$ cat src/rtl/mem_seq_pkg.sv
// ============================================================================
// mem_seq_pkg : shared types and helpers for the memory access sequencer
// Revision    : 1.0
// ============================================================================
`default_nettype none

package mem_seq_pkg;

    localparam int WORD_W  = 20;
    localparam int TIMEOUT = 15;
    localparam int CNT_W   = 4;

    typedef enum logic [1:0] {
        IDLE = 2'd0,
        PH1  = 2'd1,
        PH2  = 2'd2,
        DONE = 2'd3
    } state_t;

    typedef enum logic [1:0] {
        OP_RD    = 2'd0,
        OP_WR    = 2'd1,
        OP_WR_RD = 2'd2,
        OP_RD_WR = 2'd3
    } op_t;

    // jmem dominates; stw only matters alongside memwrite; otherwise a read.
    function automatic op_t op_decode(input logic i_memwrite,
                                      input logic i_stw,
                                      input logic i_jmem);
        if (i_jmem)
            return OP_RD_WR;
        else if (i_memwrite && i_stw)
            return OP_WR_RD;
        else if (i_memwrite)
            return OP_WR;
        else
            return OP_RD;
    endfunction

    function automatic logic has_second(input op_t i_op);
        return (i_op == OP_WR_RD) || (i_op == OP_RD_WR);
    endfunction

    function automatic logic phase_is_write(input op_t i_op, input logic i_second);
        if (i_second)
            return (i_op == OP_RD_WR);
        else
            return (i_op == OP_WR) || (i_op == OP_WR_RD);
    endfunction

endpackage

`default_nettype wire

$ cat src/rtl/mem_phase_timer.sv
// ============================================================================
// mem_phase_timer : per-phase wait counter, saturates and flags expiry
// Revision        : 1.0
// ============================================================================
`default_nettype none

module mem_phase_timer
    import mem_seq_pkg::*;
(
    input  logic clk,
    input  logic rst,
    input  logic i_clr,
    input  logic i_en,
    output logic o_expired
);

    logic [CNT_W-1:0] r_cnt;

    always_ff @(posedge clk or posedge rst) begin
        if (rst)
            r_cnt <= '0;
        else if (i_clr)
            r_cnt <= '0;
        else if (i_en && !o_expired)
            r_cnt <= r_cnt + 1'b1;
    end

    assign o_expired = (r_cnt == CNT_W'(TIMEOUT));

endmodule

`default_nettype wire

$ cat src/rtl/mem_access_sequencer.sv
// ============================================================================
// mem_access_sequencer : stalls the pipeline while running one or two
//                        single-port memory phases per load/store/jump op
// Revision             : 1.0
// ============================================================================
`default_nettype none

module mem_access_sequencer
    import mem_seq_pkg::*;
(
    input  logic              clk,
    input  logic              rst,
    input  logic              memread,
    input  logic              memwrite,
    input  logic              stw,
    input  logic              jmem,
    input  logic [WORD_W-1:0] addr,
    input  logic [WORD_W-1:0] wdata,
    output logic              stall,
    output logic              mem_req,
    output logic              mem_we,
    output logic [WORD_W-1:0] mem_addr,
    output logic [WORD_W-1:0] mem_wdata,
    input  logic [WORD_W-1:0] mem_rdata,
    input  logic              mem_ack,
    output logic [WORD_W-1:0] rdata,
    output logic              done,
    output logic              err
);

    state_t             r_state;
    state_t             w_next;
    op_t                r_op;
    logic [WORD_W-1:0]  r_addr;
    logic [WORD_W-1:0]  r_wdata;
    logic [WORD_W-1:0]  r_rdata;
    logic               r_err;

    logic w_req_in;
    logic w_in_phase;
    logic w_ack;
    logic w_expired;
    logic w_timeout;

    assign w_req_in   = memread || memwrite || jmem;
    assign w_in_phase = (r_state == PH1) || (r_state == PH2);
    assign w_ack      = w_in_phase && mem_ack;
    // An ack on the expiry cycle wins over the timeout.
    assign w_timeout  = w_in_phase && !mem_ack && w_expired;

    mem_phase_timer u_timer (
        .clk       (clk),
        .rst       (rst),
        .i_clr     (!w_in_phase || mem_ack),
        .i_en      (w_in_phase && !mem_ack),
        .o_expired (w_expired)
    );

    always_comb begin
        w_next  = r_state;
        stall   = 1'b0;
        mem_req = 1'b0;
        mem_we  = 1'b0;
        done    = 1'b0;
        err     = 1'b0;
        case (r_state)
            IDLE: begin
                // rst gating keeps stall low while held in reset with a live request
                stall = w_req_in && !rst;
                if (w_req_in)
                    w_next = PH1;
            end
            PH1: begin
                stall   = 1'b1;
                mem_req = 1'b1;
                mem_we  = phase_is_write(r_op, 1'b0);
                if (w_ack)
                    w_next = has_second(r_op) ? PH2 : DONE;
                else if (w_timeout)
                    w_next = DONE;
            end
            PH2: begin
                stall   = 1'b1;
                mem_req = 1'b1;
                mem_we  = phase_is_write(r_op, 1'b1);
                if (w_ack || w_timeout)
                    w_next = DONE;
            end
            DONE: begin
                done   = 1'b1;
                err    = r_err;
                w_next = IDLE;
            end
            default: w_next = IDLE;
        endcase
    end

    always_ff @(posedge clk or posedge rst) begin
        if (rst) begin
            r_state <= IDLE;
            r_op    <= OP_RD;
            r_addr  <= '0;
            r_wdata <= '0;
            r_rdata <= '0;
            r_err   <= 1'b0;
        end else begin
            r_state <= w_next;
            if (r_state == IDLE) begin
                r_err <= 1'b0;
                if (w_req_in) begin
                    r_op    <= op_decode(memwrite, stw, jmem);
                    r_addr  <= addr;
                    r_wdata <= wdata;
                end
            end
            if (w_timeout)
                r_err <= 1'b1;
            if (w_ack && !mem_we)
                r_rdata <= mem_rdata;
        end
    end

    assign mem_addr  = r_addr;
    assign mem_wdata = r_wdata;
    assign rdata     = r_rdata;

endmodule

`default_nettype wire

$ cat config.mk
export PLATFORM = asap7
export DESIGN_NAME = mem_access_sequencer
export DESIGN_NICKNAME = d
export VERILOG_FILES = /design/src/rtl/mem_seq_pkg.sv /design/src/rtl/mem_phase_timer.sv /design/src/rtl/mem_access_sequencer.sv
export SDC_FILE = /design/constraint.sdc
export NUM_CORES = 1
export LEC_CHECK = 0
export ABC_AREA = 1
export BUFFER_PORTS_ARGS = -buffer_cell BUFx2_ASAP7_75t_R
export CAP_MARGIN = 10
export CORE_ASPECT_RATIO = 0.7
export CORE_UTILIZATION = 50
export CORNER = TC
export DETAILED_ROUTE_END_ITERATION = 10
export PLACE_DENSITY = 0.9
export REMOVE_ABC_BUFFERS = 1
export SLEW_MARGIN = 30
export SYNTH_ARGS = -nofsm -noshare
export SYNTH_HDL_FRONTEND = slang
export SYNTH_SLANG_ARGS = --single-unit
$ cat constraint.sdc
# times in ps, capacitances in fF
create_clock -name clk -period 555 [get_ports clk]
set_input_delay 27.75 -clock clk [delete_from_list [all_inputs] [get_ports clk]]
set_output_delay 27.75 -clock clk [all_outputs]
set_load 2 [all_outputs]
**After elaboration in Yosys (flattened, before gate mapping)**

Cells that the tools add are included.

- Register bits: 69
- Input port bits: 67
- Output and inout port bits: 65
- Word-level logic and storage cells: 61

- $add $sub $neg: 1
- Equal/unequal tests: 10
- Mux-type cells: 18
- Reduce and logical (&&, ||, !) cells: 25

Operators by type and width:

| operator | number |
|---|---|
| 2-bit two-way mux | 6 |
| 2-bit equality test (second input constant) | 4 |
| 4-bit two-way mux | 2 |
| 2-bit one-hot mux with 4 select lines | 1 |
| 1-bit logical AND | 7 |
| 1-bit logical OR | 7 |
| 1-bit two-way mux | 7 |
| 1-bit logical NOT | 5 |
| 4-bit by 1-bit adder with 4-bit output (second input constant) | 1 |
| 2-bit by 1-bit equality test with 1-bit output (second input constant) | 2 |
| 4-bit equality test (second input constant) | 1 |
| 1-bit one-hot mux with 2 select lines | 2 |
| 2-bit nonzero test | 2 |
| 3-bit != test (second input constant) | 1 |
| 3-bit AND reduction | 1 |
| 2-bit logical NOT | 1 |
| 2-bit by 1-bit != test with 1-bit output (second input constant) | 1 |
| 2-bit != test (second input constant) | 1 |
| 2-bit AND reduction | 1 |
| 2-bit OR reduction | 1 |

**Longest topological paths before layout**

- Depth after elaboration: 7
- Depth in mapped cells: 8
- Gate-level depth less buffers: 6

**Cells and area by module**

From an unflattened synthesis, not the netlist that was laid out.

- Cells, all modules: 361
- Area total of the unflattened synthesis: 53.552 um^2

By module, submodules not included:

| module | times used | cells an instance | area an instance (um^2) |
|---|---|---|---|
| mem_access_sequencer | 1 | 330 | 49.382 |
| mem_phase_timer | 1 | 31 | 4.170 |

**Worst setup path before layout**

OpenSTA, ideal clock, no wires.

- Path kind: input to output
- From: input rst
- To: output stall
- Data arrival time: 295.5 ps
- Required time: 527.2 ps
- Path slack: 231.8 ps
- Stages: 2
- Buffers on the path: 0
- Cell sequence: INVx1 > AO21x1

- Word-level cells in the longest chain between the ends: 3

RTL lines:

| what | RTL line | source |
|---|---|---|
| start, declared | mem_access_sequencer.sv:12 | `input logic rst,` |
| 1-bit logical NOT (no source line) | -- |  |
| 1-bit logical AND | mem_access_sequencer.sv:69 | `stall = w_req_in && !rst;` |
| 1-bit one-hot mux with 2 select lines | mem_access_sequencer.sv:66 | `case (r_state)` |
| end, declared | mem_access_sequencer.sv:19 | `output logic stall,` |

No other way between the ends.

**Final worst setup path**

- From: register r_state[0]
- To: output mem_we

- Word-level cells in the longest chain between the ends: 2
- Elaborated cells between the ends (all ways): 3

RTL lines:

| what | RTL line | source |
|---|---|---|
| start, declared | mem_access_sequencer.sv:31 | `state_t r_state;` |
| start signal, assigned | mem_access_sequencer.sv:107 | `r_state <= w_next;` |
| 2-bit equality test / 2-bit by 1-bit equality test with 1-bit output (equally long branches) | mem_access_sequencer.sv:66 |  |
| 1-bit one-hot mux with 2 select lines * | mem_access_sequencer.sv:66 |  |
| end, declared | mem_access_sequencer.sv:21 | `output logic mem_we,` |

Mark *: on every way between the ends. The rest lies on a longest branch, timed or not.

==> reports/metrics.yaml <==
wl_per_cell_um: 1.54
fin_crit_sh: 0.697
dp.cells: 594
crit_type: "register to primary output"
cap_violations: 0
synth_area_um2: 52.0
drtAntennaViolNets: 0
drt-vias-per-instance: 5.59
dieWidth_um: 14.2
start_kind: "register"
grt_max_degree: 79
cts_tree: "done"
dr_total_vias: 3811
drt_pass1_iterations: 3
routed_wl_um: 1050
layout.cells.non_filler: 682
yosysSeqAreaShare: 0.503
worstPathRequired_ps: 527
layout-drive-gt1-share: 0.444
grt_pass1_vias: 3896
ir_drop_v: 0.00290
outcome: "complete, no violations"
layout.nets: 682
n_antenna_cell: 0
synthCells: 346
overflow: 0
power.total_mw: 0.866
rsz0062_at_grt: "no"
placementRows: 31
final_common_cell: "BUFx2"
hold_class: "primary input to register"
final_max_slew_viol_count: 0
clock.fmax_mhz: 2590
drt-initial-drc-count: 130
synth_cell_types: 19
htreeDepth: 3
hold_violations: 0
crit_arrival_ps: 359
end_kind: "primary output"
ctsRootBufferMaster: "BUFx4"
tightestPinTransition_ps: 227
final_design_area_no_fill_um2: 72.9
routabilityCongestion: 0.541
drc: 0
dp_hpwl_um: 759
area_growth_pct: 40.1
yosys_warnings: 1
finClkSkew_ps: 3.07
synth_area_per_cell_um2: 0.150
cts.sinks: 69
setup_violations: 0
cts_resized: 0
final_cell_mix: "BUFx2, INVx1, DFFASRHQNx1, TIEHIx1, OAI21x1"
port_buffers: 131
synth_area_leaders: "DFFASRHQNx1, OAI21x1, NAND2x2, NAND2x1, INVx1"
yosys.area.top_type_share: 0.503
cts_buffers: 9
slew_headroom: 0.290
power_leakage_nw: 49.0
grt_use_total: 0.0903
postCtsSetupBuffers: 0
core_um2: 102
ys_seq_elements: 69
place_area_um2: 65.0
clkTransAtPathRegs_ps: 22
holdWs_ps: 2.25
start_util: 0.511
clock_path_buffers: 2
die_h_um: 10.5
hold_buffers: 61
min_period_ps: 387
top_level_ports: 132
clock_latency_ps: 61
path_max_fanout: 21
die-area_um2: 149
power_density_mw_per_mm2: 11900
grt_pass1_wl_um: 1720
synth_area_leader_cell: "DFFASRHQNx1"
## sequential cells by signal, summed over array words and instances (netlist names)
register       cells
mem_addr          20
mem_wdata         20
r_err              1
r_op               2
r_state            2
rdata             20
u_timer.r_cnt      4
## power breakdown
group          switching, mW  internal (mW)  total, mW
sequential            0.0483          0.239      0.288
combinational          0.281          0.177      0.458
clock                 0.0510         0.0688      0.120
## stage by stage
stage / setup slack [ps] / utilization / setup TNS (ps)
2_1_floorplan: -27.6 / - / -27.6
3_3_place_gp: 194 / 0.639 / 0
3_5_place_dp: 184 / 0.639 / 0
4_1_cts: 168 / 0.704 / 0
5_1_grt: 159 / 0.717 / 0
6_report: 168 / 0.717 / 0
## area by class of cell
class,count,area (um2)
flip-flops and latches,69,26.2
clock buffers,15,2.03
well taps,62,1.81
repair buffers,206,15.6
fillers,435,28.8
inverters,76,3.34
tie cells,69,3.02
clock inverters,1,0.0875
multi-input cells,184,20.8
## final timing paths
path / startpoint / end / slack (ps) / cells after the start
max: r_state[0] / mem_we / 168 / 5
min: wdata[11] / mem_wdata[11] / 2 / 4
max reg2reg: r_state[0] / rdata[14] / 182 / 6
min reg2reg: mem_wdata[1] / mem_wdata[1] / 56 / 1
max in group asynchronous: rst / rdata[17] / 441 / 6
min in group asynchronous: rst / u_timer.r_cnt[0] / 7 / 4
## logic make-up (layout without fill, tap and decap cells)
family | Yosys count | in the layout | synth area share
and+or+nand+nor | 104 | 104 | 0.222
other | 1 | 69 | 0.000841
buffers and inverters | 92 | 298 | 0.0956
xor gates and xnor gates | 3 | 3 | 0.00925
AOI/OAI and AO/OA | 77 | 77 | 0.169
DFF | 69 | 69 | 0.503
## synth_stat cells (all sizes together)
library cell and instances:
AND2 4, AND3 2, AO21 5, AO22 1, AOI21 4, BUF 16
DFFASRHQN 69, INV 76, NAND2 87, NAND3 1, NOR2 10, OA21 4
OAI21 63, TIEHI 1, XOR2 3
## routing by layer
| metal | vias to the layer above | part of all wire | wire length [um] | track usage |
|---|---|---|---|---|
| M1 | 1498 | - | - | - |
| M2 | 1977 | 0.29 | 308 | 0.166 |
| M3 | 254 | 0.53 | 553 | 0.195 |
| M4 | 82 | 0.12 | 125 | 0.0456 |
| M5 | 0 | 0.061 | 64 | 0.0353 |
| M6 | 0 | 0 | 0 | 0 |
| M7 | - | 0 | 0 | 0 |
## critical path: stages, from the launching register on
cell,delay (ps)
DFFASRHQNx1,93
INVx1,32
NOR2x1,23
NAND2x1,20
OAI21x1,75
BUFx2,52
No activity file was read; power rests on OpenSTA's default activity.
